This run uses the IHP SG13G2 PDK with a modified .lib file. The gates' delay, capacitance and power values were changed, so the results differ from those of the original IHP SG13G2. The other PDK files (.lef, .gds, wire RC) are unchanged.

## src/rtl/timer_pkg.sv

```systemverilog
// Shared types and helpers for the parametrised timer.
// The prescaler is built only when TIMER_PRESCALER_EN is defined.
package timer_pkg;

    localparam logic [1:0] ST_IDLE = 2'b00;
    localparam logic [1:0] ST_RUN  = 2'b01;
    localparam logic [1:0] ST_DONE = 2'b10;

    typedef enum logic [1:0] {
        IDLE = ST_IDLE,
        RUN  = ST_RUN,
        DONE = ST_DONE
    } timer_state_t;

    // A single-cycle prescaler still needs one bit of storage.
    function automatic int unsigned prescale_width(input int unsigned prescale);
        return (prescale > 1) ? $clog2(prescale) : 1;
    endfunction

endpackage

```

## src/rtl/timer_prescaler.sv

```systemverilog
// Step-enable generator: pulses step once every PRESCALE enabled cycles.
// Instantiated by timer_param only when TIMER_PRESCALER_EN is defined.
module timer_prescaler
    import timer_pkg::*;
#(
    parameter int PRESCALE = 1
) (
    input  logic clock,
    input  logic resetn,
    input  logic clear,
    input  logic enable,
    output logic step
);

    localparam int unsigned PW = prescale_width(PRESCALE);
    localparam logic [PW-1:0] LAST = PW'(PRESCALE - 1);

    logic [PW-1:0] pre_count;

    assign step = enable && (pre_count == LAST);

    always_ff @(posedge clock or negedge resetn) begin
        if (!resetn) begin
            pre_count <= '0;
        end else if (clear) begin
            pre_count <= '0;
        end else if (step) begin
            pre_count <= '0;
        end else if (enable) begin
            pre_count <= pre_count + PW'(1);
        end
    end

endmodule

```

## src/rtl/timer_param.sv

```systemverilog
// Parametrised up-counter timer with one-shot/periodic modes and expiry pulse.
// Optional step prescaler enabled by defining TIMER_PRESCALER_EN.
//
// state | meaning
// IDLE  | cleared, count 0, not yet stepped
// RUN   | counting toward timer_final_value
// DONE  | one-shot expired, count held until clear/reset
module timer_param
    import timer_pkg::*;
#(
    parameter int WIDTH    = 10,
    parameter int PRESCALE = 1
) (
    input  logic             clock,
    input  logic             resetn,
    input  logic             clear,
    input  logic             timer_active,
    input  logic             mode_periodic,
    input  logic [WIDTH-1:0] timer_final_value,
    output logic [WIDTH-1:0] timer_count,
    output logic             timer_tick,
    output logic             timer_done
);

    timer_state_t     state, next_state;
    logic [WIDTH-1:0] next_count;
    logic             next_tick;
    logic             step;

`ifdef TIMER_PRESCALER_EN
    timer_prescaler #(
        .PRESCALE (PRESCALE)
    ) u_prescaler (
        .clock  (clock),
        .resetn (resetn),
        .clear  (clear),
        .enable (timer_active && (state != DONE)),
        .step   (step)
    );
`else
    assign step = timer_active;
`endif

    assign timer_done = (state == DONE);

    always_ff @(posedge clock or negedge resetn) begin
        if (!resetn) begin
            state       <= IDLE;
            timer_count <= '0;
            timer_tick  <= 1'b0;
        end else begin
            state       <= next_state;
            timer_count <= next_count;
            timer_tick  <= next_tick;
        end
    end

    // Compare is >= so a final value lowered below the count expires instead of wrapping.
    always_comb begin
        next_state = state;
        next_count = timer_count;
        next_tick  = 1'b0;
        if (clear) begin
            next_state = IDLE;
            next_count = '0;
        end else begin
            case (state)
                IDLE, RUN: begin
                    if (step) begin
                        next_state = RUN;
                        if (timer_count >= timer_final_value) begin
                            next_tick = 1'b1;
                            if (mode_periodic) begin
                                next_count = '0;
                            end else begin
                                next_state = DONE;
                            end
                        end else begin
                            next_count = timer_count + WIDTH'(1);
                        end
                    end
                end
                DONE: begin
                    next_state = DONE;
                end
                default: begin
                    next_state = IDLE;
                    next_count = '0;
                end
            endcase
        end
    end

endmodule

```

## config.mk

```make
export PLATFORM = ihp-sg13g2
export DESIGN_NAME = timer_param
export DESIGN_NICKNAME = d
export VERILOG_FILES = /design/src/rtl/timer_pkg.sv /design/src/rtl/timer_prescaler.sv /design/src/rtl/timer_param.sv
export SDC_FILE = /design/constraint.sdc
export NUM_CORES = 1
export LEC_CHECK = 0
export ABC_AREA = 1
export BUFFER_PORTS_ARGS = -buffer_cell sg13g2_buf_2
export CAP_MARGIN = 20
export CELL_PAD_IN_SITES_DETAIL_PLACEMENT = 0
export CELL_PAD_IN_SITES_GLOBAL_PLACEMENT = 1
export CORE_MARGIN = 25
export CORE_UTILIZATION = 43
export DETAILED_ROUTE_END_ITERATION = 8
export LIB_FILES = /design/modified/sg13g2_stdcell_typ_1p20V_25C.lib
export PLACE_DENSITY_LB_ADDON = 0.25
export SETUP_SLACK_MARGIN = 0.2
export SLEW_MARGIN = 20
export SYNTH_ARGS = -nofsm -noshare
export SYNTH_HDL_FRONTEND = slang
export SYNTH_HIERARCHICAL = 1
export SYNTH_SLANG_ARGS = --single-unit
```

## constraint.sdc

```tcl
create_clock -name clock -period 4.2 [get_ports clock]
set_input_delay 1.05 -clock clock [delete_from_list [all_inputs] [get_ports clock]]
set_output_delay 1.05 -clock clock [all_outputs]
set_load 0.02 [all_outputs]
```

## ihp-sg13g2_excerpts/config.mk

```make
# From ihp-sg13g2/config.mk (excerpt)
# A value set with ?= is a default, which the design's own settings replace.
export DONT_USE_CELLS += \
sg13g2_lgcp_1 \
sg13g2_sighold \
sg13g2_slgcp_1 \
sg13g2_dfrbp_2
export IO_PLACER_V ?= Metal2
export IO_PLACER_H ?= Metal3
export CORE_MARGIN ?= 17.5
export PLACE_DENSITY ?= 0.65
export MIN_ROUTING_LAYER    ?= Metal2
export MAX_ROUTING_LAYER    ?= Metal5
```

## ihp-sg13g2_excerpts/tech.lef

```lef
# From ihp-sg13g2/lef/sg13g2_tech.lef (excerpt)
LAYER Metal2
  TYPE ROUTING ;
  DIRECTION VERTICAL ;
  PITCH 0.48 ;
  WIDTH 0.20 ;
END Metal2
LAYER Metal3
  TYPE ROUTING ;
  DIRECTION HORIZONTAL ;
  PITCH 0.42 ;
  WIDTH 0.20 ;
END Metal3
LAYER Metal4
  TYPE ROUTING ;
  DIRECTION VERTICAL ;
  PITCH 0.48 ;
  WIDTH 0.20 ;
END Metal4
LAYER Metal5
  TYPE ROUTING ;
  DIRECTION HORIZONTAL ;
  PITCH 0.42 ;
  WIDTH 0.20 ;
END Metal5
# From ihp-sg13g2/lef/sg13g2_stdcell.lef (excerpt)
SITE CoreSite
  CLASS CORE ;
  SIZE 0.48 BY 3.78 ;
END CoreSite
```

## ihp-sg13g2_excerpts/setRC.tcl

```tcl
# From ihp-sg13g2/setRC.tcl (excerpt)
# kohm/um and pF/um, for estimates until the routed wires are extracted.
set_layer_rc -layer Metal2 -resistance 2.53519E-03 -capacitance 1.69121E-04
set_layer_rc -layer Metal3 -resistance 1.54329E-03 -capacitance 1.82832E-04
set_layer_rc -layer Metal4 -resistance 6.31424E-04 -capacitance 1.66454E-04
set_layer_rc -layer Metal5 -resistance 6.84051E-04 -capacitance 8.57431E-05
set_wire_rc -signal -resistance 2.07259E-03 -capacitance 1.73072E-04
set_wire_rc -clock -resistance 2.48603E-03 -capacitance 1.44812E-04
```

## ihp-sg13g2_excerpts/modified/cells.lib

```liberty
/* modified .lib: these are not the original PDK's values */
/* Excerpt of the modified library that the flow read. Cells: for some kinds of gate, the type with
   the most total area after synthesis (run 1). It also covers part of the worst setup path after
   layout (run 1). Some of that path's arcs have their delay table, with only the index points near
   the path's slews and loads. Further tables are examples, with their first few index points only.
   Other cells, attributes and tables are omitted. */
/* /design/modified/sg13g2_stdcell_typ_1p20V_25C.lib (modified) */
library (sg13g2_stdcell_typ_1p20V_25C) {
  delay_model : table_lookup;
  capacitive_load_unit (1,pf);
  leakage_power_unit : "1pW";
  time_unit : "1ns";
  voltage_unit : "1V";
  nom_voltage : 1.2;
  power_lut_template (POWER_7x7ds1) {
    variable_1 : input_transition_time;
    variable_2 : total_output_net_capacitance;
  }
  lu_table_template (TIMING_DELAY_7x7ds1) {
    variable_1 : input_net_transition;
    variable_2 : total_output_net_capacitance;
  }
  power_lut_template (passive_POWER_7x1ds1) {
    variable_1 : input_transition_time;
  }
  cell (sg13g2_a21oi_1) {
    area : 9.072;
    cell_leakage_power : 144.241;
    pin (Y) {
      direction : "output";
      function : "!((A1*A2)+B1)";
      max_capacitance : 0.3;
      timing () {
        related_pin : "A1";
        timing_sense : negative_unate;
        timing_type : combinational;
        cell_fall (TIMING_DELAY_7x7ds1) {
          index_1 ("0.0186, 0.0966, 0.174");
          index_2 ("0.001, 0.0234");
          values ( \
            "0.0402769, 0.136963", \
            "0.0700053, 0.179813", \
            "0.0886036, 0.217501" \
          );
        }
      }
    }
    pin (A1) {
      direction : "input";
      capacitance : 0.00262211;
    }
    pin (A2) {
      direction : "input";
      capacitance : 0.00265306;
    }
    pin (B1) {
      direction : "input";
      capacitance : 0.00250411;
    }
  }
  cell (sg13g2_buf_2) {
    area : 9.072;
    pin (X) {
      direction : "output";
      function : "A";
      max_capacitance : 0.6;
      timing () {
        related_pin : "A";
        timing_sense : positive_unate;
        timing_type : combinational;
        cell_rise (TIMING_DELAY_7x7ds1) {
          index_1 ("0.0186, 0.0966");
          index_2 ("0.001, 0.0468");
          values ( \
            "0.0908306, 0.204447", \
            "0.151484, 0.266851" \
          );
        }
      }
    }
    pin (A) {
      direction : "input";
      capacitance : 0.00264545;
    }
  }
  cell (sg13g2_buf_8) {
    area : 23.5872;
    cell_leakage_power : 1323.04;
    pin (X) {
      direction : "output";
      function : "A";
      max_capacitance : 2.4;
    }
    pin (A) {
      direction : "input";
      capacitance : 0.00865144;
    }
  }
  cell (sg13g2_dfrbpq_1) {
    area : 48.9888;
    cell_leakage_power : 975.086;
    pin (Q) {
      direction : "output";
      function : "IQ";
      max_capacitance : 0.3;
      timing () {
        related_pin : "CLK";
        timing_sense : non_unate;
        timing_type : rising_edge;
        cell_rise (TIMING_DELAY_7x7ds1) {
          index_1 ("0.0186, 0.0966");
          index_2 ("0.001, 0.0234");
          values ( \
            "0.176633, 0.250358", \
            "0.219088, 0.293463" \
          );
        }
      }
    }
    pin (CLK) {
      direction : "input";
      capacitance : 0.00243732;
      internal_power () {
        rise_power (passive_POWER_7x1ds1) {
          index_1 ("0.0186, 0.0966, 0.174");
          values ( \
            "0.00927931, 0.00895482, 0.008977" \
          );
        }
      }
    }
    pin (D) {
      direction : "input";
      capacitance : 0.00124927;
    }
    pin (RESET_B) {
      direction : "input";
      capacitance : 0.00447626;
    }
    ff (IQ,IQN) {
      clear : "RESET_B'";
      clocked_on : "CLK";
      next_state : "D";
    }
  }
  cell (sg13g2_inv_1) {
    area : 5.4432;
    cell_leakage_power : 134.827;
    pin (Y) {
      direction : "output";
      function : "!(A)";
      max_capacitance : 0.3;
      timing () {
        related_pin : "A";
        timing_sense : negative_unate;
        timing_type : combinational;
        cell_fall (TIMING_DELAY_7x7ds1) {
          index_1 ("0.0186, 0.0966");
          index_2 ("0.001, 0.0234");
          values ( \
            "0.019685, 0.0714267", \
            "0.0392874, 0.116671" \
          );
        }
      }
    }
    pin (A) {
      direction : "input";
      capacitance : 0.00263805;
    }
  }
  cell (sg13g2_nand2_1) {
    area : 7.2576;
    cell_leakage_power : 99.1196;
    pin (Y) {
      direction : "output";
      function : "!(A*B)";
      max_capacitance : 0.3;
      internal_power () {
        related_pin : "B";
        rise_power (POWER_7x7ds1) {
          index_1 ("0.0186, 0.0966, 0.174");
          index_2 ("0.001, 0.0234");
          values ( \
            "0.00130434, 0.001403", \
            "0.00120234, 0.00131197", \
            "0.00128013, 0.00127074" \
          );
        }
      }
    }
    pin (A) {
      direction : "input";
      capacitance : 0.00274163;
    }
    pin (B) {
      direction : "input";
      capacitance : 0.00282921;
    }
  }
  cell (sg13g2_nand2_2) {
    area : 10.8864;
    pin (Y) {
      direction : "output";
      function : "!(A*B)";
      max_capacitance : 0.6;
      timing () {
        related_pin : "A";
        timing_sense : negative_unate;
        timing_type : combinational;
        cell_rise (TIMING_DELAY_7x7ds1) {
          index_1 ("0.0186, 0.0966");
          index_2 ("0.001, 0.0468");
          values ( \
            "0.0212626, 0.0901608", \
            "0.0405308, 0.134526" \
          );
        }
      }
    }
    pin (A) {
      direction : "input";
      capacitance : 0.00531204;
    }
    pin (B) {
      direction : "input";
      capacitance : 0.00542747;
    }
  }
  cell (sg13g2_nor2_1) {
    area : 7.2576;
    cell_leakage_power : 103.654;
    pin (Y) {
      direction : "output";
      function : "!(A+B)";
      max_capacitance : 0.3;
      timing () {
        related_pin : "B";
        timing_sense : negative_unate;
        timing_type : combinational;
        cell_rise (TIMING_DELAY_7x7ds1) {
          index_1 ("0.0186, 0.0966, 0.174, 0.3294");
          index_2 ("0.001, 0.0234, 0.039");
          values ( \
            "0.0435958, 0.206497, 0.317312", \
            "0.0717315, 0.249921, 0.360859", \
            "0.0869293, 0.290832, 0.403353", \
            "0.10767, 0.362685, 0.486839" \
          );
        }
      }
    }
    pin (A) {
      direction : "input";
      capacitance : 0.00276702;
    }
    pin (B) {
      direction : "input";
      capacitance : 0.00265634;
    }
  }
  cell (sg13g2_o21ai_1) {
    area : 9.072;
    cell_leakage_power : 231.751;
    pin (Y) {
      direction : "output";
      function : "!((A1+A2)*B1)";
      max_capacitance : 0.3;
      timing () {
        related_pin : "A1";
        timing_sense : negative_unate;
        timing_type : combinational;
        cell_rise (TIMING_DELAY_7x7ds1) {
          index_1 ("0.0186, 0.0966, 0.174");
          index_2 ("0.001, 0.0234");
          values ( \
            "0.10561, 0.353331", \
            "0.15065, 0.404531", \
            "0.179937, 0.448349" \
          );
        }
      }
    }
    pin (A1) {
      direction : "input";
      capacitance : 0.0032704;
    }
    pin (A2) {
      direction : "input";
      capacitance : 0.00324038;
    }
    pin (B1) {
      direction : "input";
      capacitance : 0.00311334;
    }
  }
  cell (sg13g2_xnor2_1) {
    area : 14.5152;
    cell_leakage_power : 294.098;
    pin (Y) {
      direction : "output";
      function : "!(A^B)";
      max_capacitance : 0.3;
      timing () {
        related_pin : "A";
        timing_sense : non_unate;
        timing_type : combinational;
        cell_rise (TIMING_DELAY_7x7ds1) {
          index_1 ("0.0186, 0.0966");
          index_2 ("0.001, 0.0234");
          values ( \
            "0.0968251, 0.331819", \
            "0.145849, 0.389078" \
          );
        }
      }
      internal_power () {
        related_pin : "B";
        rise_power (POWER_7x7ds1) {
          index_1 ("0.0186, 0.0966");
          index_2 ("0.001, 0.0234, 0.039");
          values ( \
            "0.00803421, 0.00800082, 0.00781854", \
            "0.00769364, 0.00785287, 0.00781418" \
          );
        }
      }
    }
    pin (A) {
      direction : "input";
      capacitance : 0.00444121;
    }
    pin (B) {
      direction : "input";
      capacitance : 0.00401976;
    }
  }
}
```

# results with the modified .lib
; ---- Word level (Yosys, flattened, before mapping)
; Cells that the tools add are included.
; W data, S select, Z words.
[classes]
add_sub_neg = 1
magnitude_cmp = 1
n_eq_ne = 5
n_mux = 14
reduce_logical = 3
[op_table]
columns = cell, count
row1 = $mux W10, 4
row2 = $pmux W10 S2, 1
row3 = $add A10 B1 Y10 const B, 1
row4 = $ge A10 B10 Y1, 1
row5 = $mux W2, 4
row6 = $mux W1, 4
row7 = $ne A4 B4 Y1 const B, 1
row8 = $pmux W2 S2, 1
row9 = $ne A3 B3 Y1 const B, 1
row10 = $reduce_and A3 Y1, 1
row11 = $eq A2 B1 Y1 const B, 1
row12 = $eq A2 B2 Y1 const B, 1
row13 = $logic_not A2 Y1, 1
row14 = $ne A2 B2 Y1 const B, 1
row15 = $reduce_or A2 Y1, 1
[totals]
regBits = 13
in_bits = 15
output_inout_bits = 12
word_cells = 27

; ---- Depth between registers and ports, before layout
; Gate-level depths: netlist (run 1).
[depth]
ltp_word = 5
mapped_depth = 16
ltp_nobuf = 15

; ---- Worst setup path after synthesis (run 1)
; OpenSTA, ideal clock, no wires.
[synth_path]
kind = in2reg
startpoint = in timer_final_value[3]
endpoint = reg timer_count[0]
setup_time_ns = 0.133
arrival_time_ns = 1.941
t_required_ns = 4.067
slack_ns = 2.126
path_stages = 15
n_path_buf = 1
cell_sequence = inv_2 -> nor2_2 -> nor2_2 -> nor2_2 -> nand2_1 -> nand2_1 -> nand2_1 -> nand2_2 -> nand2_2 -> nand2_2 -> nand3_1 -> buf_4 -> nor2_1 -> nand3_1 -> nand2_1
[synth_via]
elab_chain_len = 5
elab_cells_between_ends = 7
classes_between = order compare (1) / eq/ne (1) / mux (4) / reduce/logical (1)
[synth_rtl]
columns = item, line
row1 = "start, declared", timer_param.sv:19  ; input logic [WIDTH-1:0] timer_final_value,
row2 = $ge A10 B10 Y1 *, timer_param.sv:71  ; if (timer_count >= timer_final_value) begin
row3 = $mux W10, timer_param.sv:71
row4 = $mux W10, timer_param.sv:69  ; if (step) begin
row5 = $pmux W10 S2, timer_param.sv:67  ; case (state)
row6 = $mux W10, timer_param.sv:63  ; if (clear) begin
row7 = "end signal, assigned", timer_param.sv:53  ; timer_count <= next_count;
row8 = "end, declared", timer_param.sv:20  ; output logic [WIDTH-1:0] timer_count,
; Every way passes the cells marked *; elsewhere a longest branch is shown, timed or not. The select of a mux whose other input is x is not followed.
; A chain may end at the register's enable or synchronous reset.

; ---- Worst setup path after layout (run 1)
[layout_path]
startpoint = in timer_final_value[0]
endpoint = reg timer_count[1]
; Same word-level chain as after synthesis.

; ---- The excerpt's cells in the synthesized netlist (run 1)
[synth_cell_usage]
columns = cell, count, area_um2
row1 = dfrbpq_1, 13, 636.9
row2 = nand2_1, 39, 283.0
row3 = xnor2_1, 8, 116.1
row4 = nor2_1, 15, 108.9
row5 = inv_1, 14, 76.2
row6 = nand2_2, 7, 76.2
row7 = buf_8, 2, 47.2
row8 = a21oi_1, 5, 45.4
row9 = o21ai_1, 3, 27.2
row10 = other types (10), 35, 357.4
row11 = all cells, 141, 1774.5

; ---- Worst setup path after layout (run 1), arc by arc
; Loads are pin plus wire capacitance. Wire resistance can move a delay away from a plain table lookup.
[layout_path_start]
kind = in2reg
input_arrival_ns = 1.0500
[layout_arcs]
columns = cell, arc, edge_in_out, input_wire_delay_ns, input_transition_ns, fanout, load_cap_pF, cell_delay_ns, t_out_ns
row1 = buf_2, A->X, rise->rise, 0.0001, 0.0001, 1, 0.0051, 0.0867, 1.1367
row2 = inv_1, A->Y, rise->fall, 0.0000, 0.0350, 1, 0.0031, 0.0292, 1.1660
row3 = nor2_1, B->Y, fall->rise, 0.0000, 0.0188, 1, 0.0034, 0.0612, 1.2272
row4 = a21oi_1, A1->Y, rise->fall, 0.0000, 0.0674, 1, 0.0067, 0.0856, 1.3128
row5 = nand2_1, A->Y, fall->rise, 0.0001, 0.0652, 1, 0.0062, 0.0551, 1.3680
row6 = nand2_1, A->Y, rise->fall, 0.0001, 0.0441, 1, 0.0058, 0.0614, 1.4295
row7 = nand2_1, A->Y, fall->rise, 0.0001, 0.0495, 1, 0.0039, 0.0421, 1.4717
row8 = nand2_1, A->Y, rise->fall, 0.0000, 0.0364, 1, 0.0056, 0.0579, 1.5296
row9 = nand2_2, A->Y, fall->rise, 0.0000, 0.0476, 1, 0.0059, 0.0368, 1.5665
row10 = nand2_2, A->Y, rise->fall, 0.0000, 0.0312, 1, 0.0093, 0.0520, 1.6185
row11 = nand2_2, A->Y, fall->rise, 0.0001, 0.0428, 4, 0.0171, 0.0540, 1.6727
row12 = nand3_1, A->Y, rise->fall, 0.0001, 0.0559, 3, 0.0105, 0.1206, 1.7935
row13 = buf_1, A->X, fall->fall, 0.0000, 0.1319, 8, 0.0448, 0.3231, 2.1166
row14 = nor2_1, B->Y, fall->rise, 0.0011, 0.2329, 1, 0.0050, 0.1343, 2.2520
row15 = nand3_1, C->Y, rise->fall, 0.0000, 0.1123, 1, 0.0035, 0.1064, 2.3584
row16 = nand2_1, A->Y, fall->rise, 0.0000, 0.0698, 1, 0.0039, 0.0486, 2.4070
[layout_capture]
arrival_time_ns = 2.4070
t_required_ns = 4.3812
slack_ns = 1.9742

# results with the modified .lib
==> results.md, run 1 <==
- RSZ-0062 raised after global routing: no
- # resized after CTS: 0
- Die height: roughly 110 um
- Clock Tree Buf Depth: 2
- Final worst-path cycle share: 0.530
- Setup TNS: 0 ns
- Largest family of logic cells by synthesized area: simple AND/OR/NAND/NOR gates
- Status: completed
- Largest area contributor in the netlist: dfrbpq_1
- CP arrival: 2.41 ns
- Buffers added on ports: 26
- CP max stage cell: buf_1
- PwrDens: 106 nW/um^2
- Synth top area share: 0.359
- TAP cells: 0
- Xor/xnor share of the synthesized area: 0.0654
- Vias: 888
- Final Hold Viols: 0
- Synth top area cells: dfrbpq_1, nand2_1, nand3_1, xnor2_1, nor2_1
- Slew Limit Fails: 0
- Core Footprint: around 3800 sq um
- WL final: 3430 um
- # diodes: 0
- DRC: 0
- Slew at the pin with the worst max-slew slack: around 0.37 ns
- Drt via density: around 5.2
- Routed length per instance: approximately 20 um
- Die area: between 10,000 and 15,000 sq um
- Fin crit period: 2.23 ns
- Cell mode on critical path: nand2_1
- Largest net degree at the start of global routing: 9
- DRT iter0 DRCs: approximately 50
- Startpoint Class: input port
- Initial core utilization: 0.463
- Root Driver: buf_2
- Max-cap viol count: 0
- Critical Path Fanout Max: 8
- Antenna violations before repair: 0
- Critical path class: in -> reg
- # clock sinks: 13
- Core Rows: 16
- Detail Route Antenna Nets: 0
- FMAX: between 400 and 500 MHz
- Crit-path cells: buf_2 > inv_1 > nor2_1 > a21oi_1 > nand2_1 > nand2_1 > nand2_1 > nand2_1 > nand2_2 > nand2_2 > nand2_2 > nand3_1 > buf_1 > nor2_1 > nand3_1 > nand2_1
- Gr usage total: 0.0386
- Yosys reg bits: 13
- Complex-gate fraction of the synthesized area: 0.0573
- Max Clock Skew: 0.00691 ns
- Crit path required time: 4.38 ns
- TritonCTS clock tree: built
- Setup repair bufs after CTS: 0
- Synth warn: 3
- Detailed Routing Iterations Pass 1: 4
- I/O pins: 27
- Multiplexer share of the synthesized area: 0
- Layout Cells excl Fill: approximately 170
- Synth-to-Final Area Change: 12.9%
- P_leak: around 190 nW
- Share of cells above drive strength 1: 0.279
- CTS clk-pin slew, worst paths: 0.12 ns
- Clock Latency Late Sink: ~0.3 ns
- # placed instances: around 170
- CTS Buf Count: 3
- Nets@finish: between 150 and 200
- Synth unique cells: 19
- Syn Nets: around 160
- Die Width: 114 um
- Grt total ovfl: 0
- Syn avg cell area: around 13 sq um
- Worst supply voltage drop on vdd: 1.57 mV
- Worst min path class: reg -> reg
- Metal3 WL post-DR: ~1600 um
- CTS H-tree lvls: 1
- DR WL Metal4: around 5 um
- GPL Wtd Cong: approximately 0.51
- Register area share after synthesis: 0.359
- Crit path capture type: flop
- Hold-fix buffers at CTS: 0
- Vias in the first global route: 936
- CP peak stage delay: about 0.32 ns
- First-pass GRT wire length: ~5500 um
- Setup slack, reg-to-reg: 2.50 ns
- Post-Syn Instances: ~140
- Final HPWL DP: ~2800 um
- Simple-Gate Fraction of Synth Area: 0.422
- Relative slew slack: 0.854
- Wl on Metal2: between 1500 and 2000 um
- Pins over their fanout limit: 0
- Endpoints failing setup: 0
- Post-Synthesis Cell Area: approximately 1800 sq um
## worst max-delay path, delay by kind of cell
family                 cells  cell delay, ns
and+or+nand+nor           12            0.83
buffers and inverters      3            0.44
AOI/OAI and AO/OA          1            0.09
## stage by stage
step                power, mW  utilization  hold slack, ns  area (sq um)  worst slack, ns
floorplan               0.166            -           0.329          1770             2.13
global placement        0.177        0.514           0.345          1970             1.70
detailed placement      0.178        0.514           0.339          1970             1.67
CTS                     0.214        0.523           0.371          2000             1.98
global route            0.222        0.523           0.403          2000             1.80
finish                  0.213        0.523           0.368          2000             1.97
## registers in the layout, summed over array words and instances (netlist names)
name / count
timer_tick: 1
state: 2
timer_count: 10
## cells in the mapped netlist
| cell type | instances |
|---|---|
| nand2_2 | 7 |
| inv_1 | 14 |
| xnor2_1 | 8 |
| a21oi_1 | 5 |
| dfrbpq_1 | 13 |
| nand2b_1 | 3 |
| a21oi_2 | 2 |
| nor3_1 | 3 |
| nand3b_1 | 1 |
| inv_2 | 1 |
| nand3_1 | 13 |
| nand2_1 | 39 |
| nor2_2 | 8 |
| buf_4 | 2 |
| nor2_1 | 15 |
| buf_8 | 2 |
| inv_4 | 1 |
| o21ai_1 | 3 |
| nor2b_1 | 1 |
## final cells by class
type,count,area [sq um]
multi-input combinational,108,967
sequential,13,637
clock buffer,3,27.2
timing repair buffer,31,272
fill,231,1830
inverter,16,94.3
clock inverter,1,5.44
## cell families (layout without fill, tap and decap cells)
kind of cell    Yosys count  count (layout)
compound gates           10              10
flops                    13              13
buf+inv                  20              51
simple gates             90              90
xor+xnor                  8               8
## metal layers
layer	part of all wire	global-route usage	vias to the layer above
Metal5	0	0	-
Metal4	0.0015	0	0
Metal3	0.46	0.0622	2
Metal2	0.53	0.0960	379
Metal1	-	-	507
## power by group
| part | total, mW | internal [mW] | switching [mW] |
|---|---|---|---|
| clock network | 0.0392 | 0.0141 | 0.0249 |
| registers | 0.146 | 0.142 | 0.00403 |
| logic | 0.0274 | 0.0106 | 0.0168 |
## cell usage in the layout (no fill, tap or decap)
master	synthesis	routed
nand2_1	39	39
buf_2	0	29
inv_1	14	15
nor2_1	15	15
nand3_1	13	13
dfrbpq_1	13	13
nor2_2	8	8
xnor2_1	8	8
nand2_2	7	7
a21oi_1	5	5
buf_1	0	5
nand2b_1	3	3
o21ai_1	3	3
nor3_1	3	3
a21oi_2	2	2
inv_4	1	1
inv_2	1	1
nor2b_1	1	1
nand3b_1	1	1
## path summary, 6_finish.rpt
kind | from | to | depth (start not counted)
max in group asynchronous | resetn | timer_count[5] | 2
worst min-delay path | timer_count[6] | timer_count[6] | 2
worst max-delay path | timer_final_value[0] | timer_count[1] | 16
worst min register to register | timer_count[6] | timer_count[6] | 2
worst max register to register | timer_count[0] | timer_count[1] | 14
min in group asynchronous | resetn | state[1] | 1
Note: power is estimated with default switching activity, not from simulation.
==> inputs of run 2 (changes only) <==
- ABC_AREA: 1 -> 0
- CORE_UTILIZATION: 43 -> 40
- clock period: 4.2 -> 2.3 ns (I/O delays scaled with it)
# results with the modified .lib
==> results.md, run 2 <==
- Vias: roughly 900
- Share of cells above drive strength 1: 0.221
- Critical Path Fanout Max: 7
- Largest net degree at the start of global routing: 9
- Detailed Routing Iterations Pass 1: 4
- Pins over their fanout limit: 0
- Final Hold Viols: 0
- Area of the multi-input gates: ~860 sq um
- Xor/xnor share of the synthesized area: 0.0182
- Largest regs: timer_count x10, state x2, timer_tick x1
- Initial core utilization: 0.424
- Relative slew slack: 0.861
- Status: completed
- Drt via density: approximately 6.2
- Largest area contributor in the netlist: dfrbpq_1
- Synth top area share: 0.398
- Top cell family by delay on the critical path: simple AND/OR/NAND/NOR gates
- Slew Limit Fails: 0
- Reg-to-reg endpoint: timer_count[8]
- DRC: 0
- Layout Cells excl Fill: ~150
- CP arrival: 2.07 ns
- Worst min path class: reg -> reg
- PwrDens: about 200 nW/um^2
- Yosys reg bits: 13
- Register area share after synthesis: 0.398
- Antenna violations before repair: 0
- Hold-fix buffers at CTS: 0
- Synth warn: 3
- Crit path required time: ~2.5 ns
- CP max stage cell: and3_1
- Most numerous cell in the Yosys netlist: o21ai_1
- Total power: ~370 uW
- CP peak stage delay: around 0.3 ns
- # placed instances: 141
- Multiplexer share of the synthesized area: 0.0114
- Worst Setup EP: timer_count[8]
- Final worst-path cycle share: 0.829
- Critical path class: in -> reg
- Vias in the first global route: just over 900
- Core Footprint: between 3000 and 4000 sq um
- Die area: around 13,000 sq um
- I/O pins: 27
- Final Util: 0.497
- Clock Latency Late Sink: between 0.2 and 0.3 ns
- CTS clk-pin slew, worst paths: 0.11 ns
- RSZ-0062 raised after global routing: no
- Post-Syn Instances: around 110
- Startpoint Class: input port
- Simple-Gate Fraction of Synth Area: 0.313
- Setup repair bufs after CTS: 0
- Setup slack, reg-to-reg: between 0.4 and 0.5 ns
- Slew at the pin with the worst max-slew slack: ~0.35 ns
- Synth top area cells: dfrbpq_1, o21ai_1, nand3_1, a21o_1, nor2b_1
- Commonest non-fill, non-tap cell in the layout: buf_2
- WL final: 3450 um
- Worst supply voltage drop on vdd: ~2.8 mV
- Max-cap viol count: 0
- Synth-to-Final Area Change: 17.3%
- P_leak: 195 nW
- CP Buf/Inv Count: 2
- Core Rows: 16
- # diodes: 0
- Final HPWL DP: around 2900 um
- Commonest non-fill, non-tap cells in the layout: buf_2, o21ai_1, dfrbpq_1, nand3_1
- CTS H-tree lvls: 1
- # fillers: around 240
- Syn avg cell area: ~14 sq um
- CP Depth: 9
- Root Driver: buf_2
- Synth unique cells: 24
- Hold path depth: 1
- Clock Tree Buf Depth: 2
- Routed length per instance: 23.8 um
- Most frequent cells after synthesis: o21ai_1, dfrbpq_1, nand3_1
- Gr usage total: 0.0389
- CTS Buf Count: 3
- DRT iter0 DRCs: 80
- CP Launch Point: timer_final_value[9]
- Grt total ovfl: 0
- Complex-gate fraction of the synthesized area: 0.197
- Endpoints failing setup: 0
- Largest family of logic cells by synthesized area: simple AND/OR/NAND/NOR gates
- Cells on worst reg2reg path: 8
- Main flop type after synthesis: dfrbpq_1
- Crit path capture type: flop
- # resized after CTS: 0
- Die height: 113 um
- Register area: about 640 sq um
- Buffers added on ports: 26
- Die Width: around 110 um
- TritonCTS clock tree: built
- Nets@finish: about 160
- First-pass GRT wire length: around 5400 um
- Crit-path cells: buf_2 > xor2_1 > nor4_2 > o21ai_1 > and3_1 > nand3_1 > buf_8 > nor3_1 > a21o_1
- Largest Register: timer_count
- Max FFs per register: 10
- Fin crit period: around 1.9 ns
- FMAX: between 500 and 600 MHz
- GPL Wtd Cong: about 0.50
- Max Clock Skew: approximately 0.0067 ns
- Syn Nets: 128
- TAP cells: 0
- # clock sinks: 13
- RR Startpoint: timer_count[9]
- Detail Route Antenna Nets: 0
- Setup TNS: 0 ns
- Post-Synthesis Cell Area: 1600 sq um
[run 2: per-stage QoR]
step | instance area (sq um) | setup slack, ns | hold slack, ns
floorplan | 1600 | 0.336 | 0.345
global placement | 1840 | 0.140 | 0.374
detailed placement | 1840 | 0.104 | 0.372
CTS | 1870 | 0.422 | 0.411
global route | 1870 | 0.268 | 0.418
finish | 1870 | 0.394 | 0.409
[run 2: area by class of cell]
cell class                 count  share of cell area
inverter                       8              0.0242
clock buffer                   3              0.0145
multi-input combinational     88               0.461
timing repair buffer          32               0.158
sequential                    13               0.340
clock inverter                 1             0.00290
[run 2: power by group]
| group | internal [mW] | switching [mW] | total, mW |
|---|---|---|---|
| Sequential | 0.256 | 0.00300 | 0.259 |
| Combinational | 0.0173 | 0.0234 | 0.0408 |
| Clock | 0.0257 | 0.0426 | 0.0685 |
| Total | 0.299 | 0.0690 | 0.368 |
[run 2: kinds of logic after synthesis]
| family | count (synthesis) |
|---|---|
| AOI/OAI and AO/OA | 30 |
| xor gates and xnor gates | 2 |
| buffers and inverters | 12 |
| DFF | 13 |
| muxes | 1 |
| and+or+nand+nor | 55 |
[run 2: worst register-to-register path: cells and delay by family (launching register included)]
| kind | cells | stage delay [ns] |
|---|---|---|
| and+or+nand+nor | 4 | 0.74 |
| DFF | 1 | 0.29 |
| AOI/OAI and AO/OA | 2 | 0.24 |
| xor gates and xnor gates | 1 | 0.24 |
| buffers and inverters | 1 | 0.22 |
[run 2: worst min-delay path by stage]
stage	startpoint	endpoint	slack, ns
final	timer_count[1]	timer_count[1]	0.41
after global routing	clear	state[1]	0.42
after CTS	timer_count[1]	timer_count[1]	0.41
after detailed placement	timer_count[3]	timer_count[3]	0.37
after global placement	timer_count[1]	timer_count[1]	0.37
after floorplan	state[1]	state[1]	0.34
[run 2: per-layer routing]
metal	track usage	wire length [um]
Metal2	0.0940	1740
Metal3	0.0650	1630
Metal4	0	84
Metal5	0	0
==> inputs of run 3 (changes only) <==
- clock period: 2.3 -> 1.9 ns (I/O delays scaled with it)
# results with the modified .lib
==> results.md, run 3 (synthesized netlist as in run 2, its figures left out) <==
- First-pass GRT wire length: about 5800 um
- Hold path depth: 2
- Die Width: around 110 um
- CTS H-tree lvls: 1
- PwrDens: 223 nW/um^2
- Hold WS: roughly 0.35 ns
- Die area: 12,800 sq um
- Routed length per instance: approximately 23 um
- Final Util: 0.541
- Antenna violations before repair: 0
- Clock Latency Late Sink: around 0.29 ns
- Fin crit period: about 1.7 ns
- Total power: between 400 and 500 uW
- I/O pins: 27
- Slew Limit Fails: 0
- Largest regs: timer_count x10, state x2, timer_tick x1
- Max-cap viol count: 0
- Crit path required time: around 2 ns
- DRC: 0
- Wl on Metal2: roughly 2000 um
- Vias: between 900 and 1,000
- Core Footprint: 3770 sq um
- CP arrival: about 1.9 ns
- Die height: between 100 and 150 um
- Status: completed
- TritonCTS clock tree: built
- Initial core utilization: 0.424
- Buffers added on ports: 26
- FMAX: approximately 580 MHz
- DRT iter0 DRCs: 74
- Min-delay src: clear
- Core Rows: 16
- Final Hold Viols: 0
- # clock sinks: 13
- Endpoints failing setup: 0
- Grt total ovfl: 0
- Worst supply voltage drop on vdd: about 2.3 mV
- Crit-path cells: nor2b_2 > o21ai_1 > and3_2 > buf_2 > nand3_1 > and2_1 > o21ai_1
- Detailed Routing Iterations Pass 1: 4
- Gr usage total: 0.0405
- Relative slew slack: 0.883
- Drt via density: approximately 6
- Max FFs per register: 10
- Setup ws final: 0.174 ns
- GPL Wtd Cong: just under 0.5
- TAP cells: 0
- CP max stage cell: and3_2
- Cells on worst reg2reg path: 7
- Startpoint Class: flop
- Detail Route Antenna Nets: 0
- Worst min path class: in -> reg
- DR WL Metal4: approximately 96 um
- Largest net degree at the start of global routing: 9
- Root Driver: buf_2
- Max Clock Skew: ~0.01 ns
- Clock Tree Buf Depth: 2
- RSZ-0062 raised after global routing: yes
- Metal3 WL post-DR: between 1500 and 2000 um
- Setup slack, reg-to-reg: 0.17 ns
- Hold EP: state[1]
- Commonest non-fill, non-tap cells in the layout: buf_2, o21ai_1, buf_1, nand3_1
- Pre-CTS setup slack: -0.135 ns
- Vias in the first global route: 933
- P_leak: 181 nW
- WL final: around 3600 um
- RR Startpoint: timer_count[8]
- CP peak stage delay: between 0.3 and 0.4 ns
- Cell mode on critical path: o21ai_1
- Slew at the pin with the worst max-slew slack: 0.294 ns
- Commonest non-fill, non-tap cell in the layout: buf_2
- # diodes: 0
- Nets@finish: approximately 170
- Pins over their fanout limit: 0
- Share of cells above drive strength 1: 0.304
- Final worst-path cycle share: 0.909
- Critical Path Fanout Max: 7
- CTS clk-pin slew, worst paths: approximately 0.13 ns
- Reg-to-reg endpoint: timer_count[9]
- Critical path class: reg -> reg
- Final HPWL DP: ~2800 um
- CTS Buf Count: 3
- Synth-to-Final Area Change: 27.8%
- Crit path capture type: flop
- Largest Register: timer_count
run 3: what timing repair did:
action	4_1_cts	5_1_grt
pin swaps	6	8
gates resized for setup	9	1
hold buffers	0	0
endpoints found under the setup margin	8	12
setup buffers	6	4
run 3: final cells by class:
class / count / area (sq um)
multi-input combinational: 88 / 911
timing repair buffer: 45 / 408
clock buffer: 3 / 27.2
sequential: 13 / 646
inverter: 8 / 45.4
fill: 243 / 1730
clock inverter: 1 / 5.44
run 3: how the worst max path moves through the flow:
stage	slack, ns	cells past startpoint	startpoint	endpoint
2_1_floorplan	0.06	9	timer_final_value[9]	timer_count[4]
3_3_place_gp	-0.09	9	timer_final_value[9]	timer_count[9]
3_5_place_dp	-0.14	9	timer_final_value[9]	timer_count[9]
4_1_cts	0.18	8	timer_count[9]	timer_count[6]
5_1_grt	-0.006	8	timer_count[9]	timer_count[6]
6_report	0.17	7	timer_count[8]	timer_count[9]
run 3: stage by stage:
stage	TNS, ns	std cells	cell area [sq um]
global placement	-0.579	144	1910
global route	-0.00596	158	2040
floorplan	0	113	1660
detailed placement	-0.872	144	1910
finish	0	158	2040
CTS	0	154	2010
run 3: critical path: cells and delay by family, from the launching register on:
| family | cells | cell delay (ns) |
|---|---|---|
| simple gates | 4 | 0.72 |
| compound gates | 2 | 0.38 |
| flops | 1 | 0.28 |
| buf+inv | 1 | 0.19 |
run 3: metal layers:
| metal | GRT usage | vias up | share of wire |
|---|---|---|---|
| Metal1 | - | 497 | - |
| Metal2 | 0.108 | 412 | 0.54 |
| Metal3 | 0.0596 | 24 | 0.43 |
| Metal4 | 0 | 0 | 0.027 |
| Metal5 | 0 | - | 0 |
run 3: where the power goes:
group | internal (mW) | total (mW) | switching (mW)
registers | 0.310 | 0.313 | 0.00370
logic | 0.0240 | 0.0539 | 0.0299
clock network | 0.0313 | 0.0876 | 0.0561
total | 0.365 | 0.455 | 0.0897
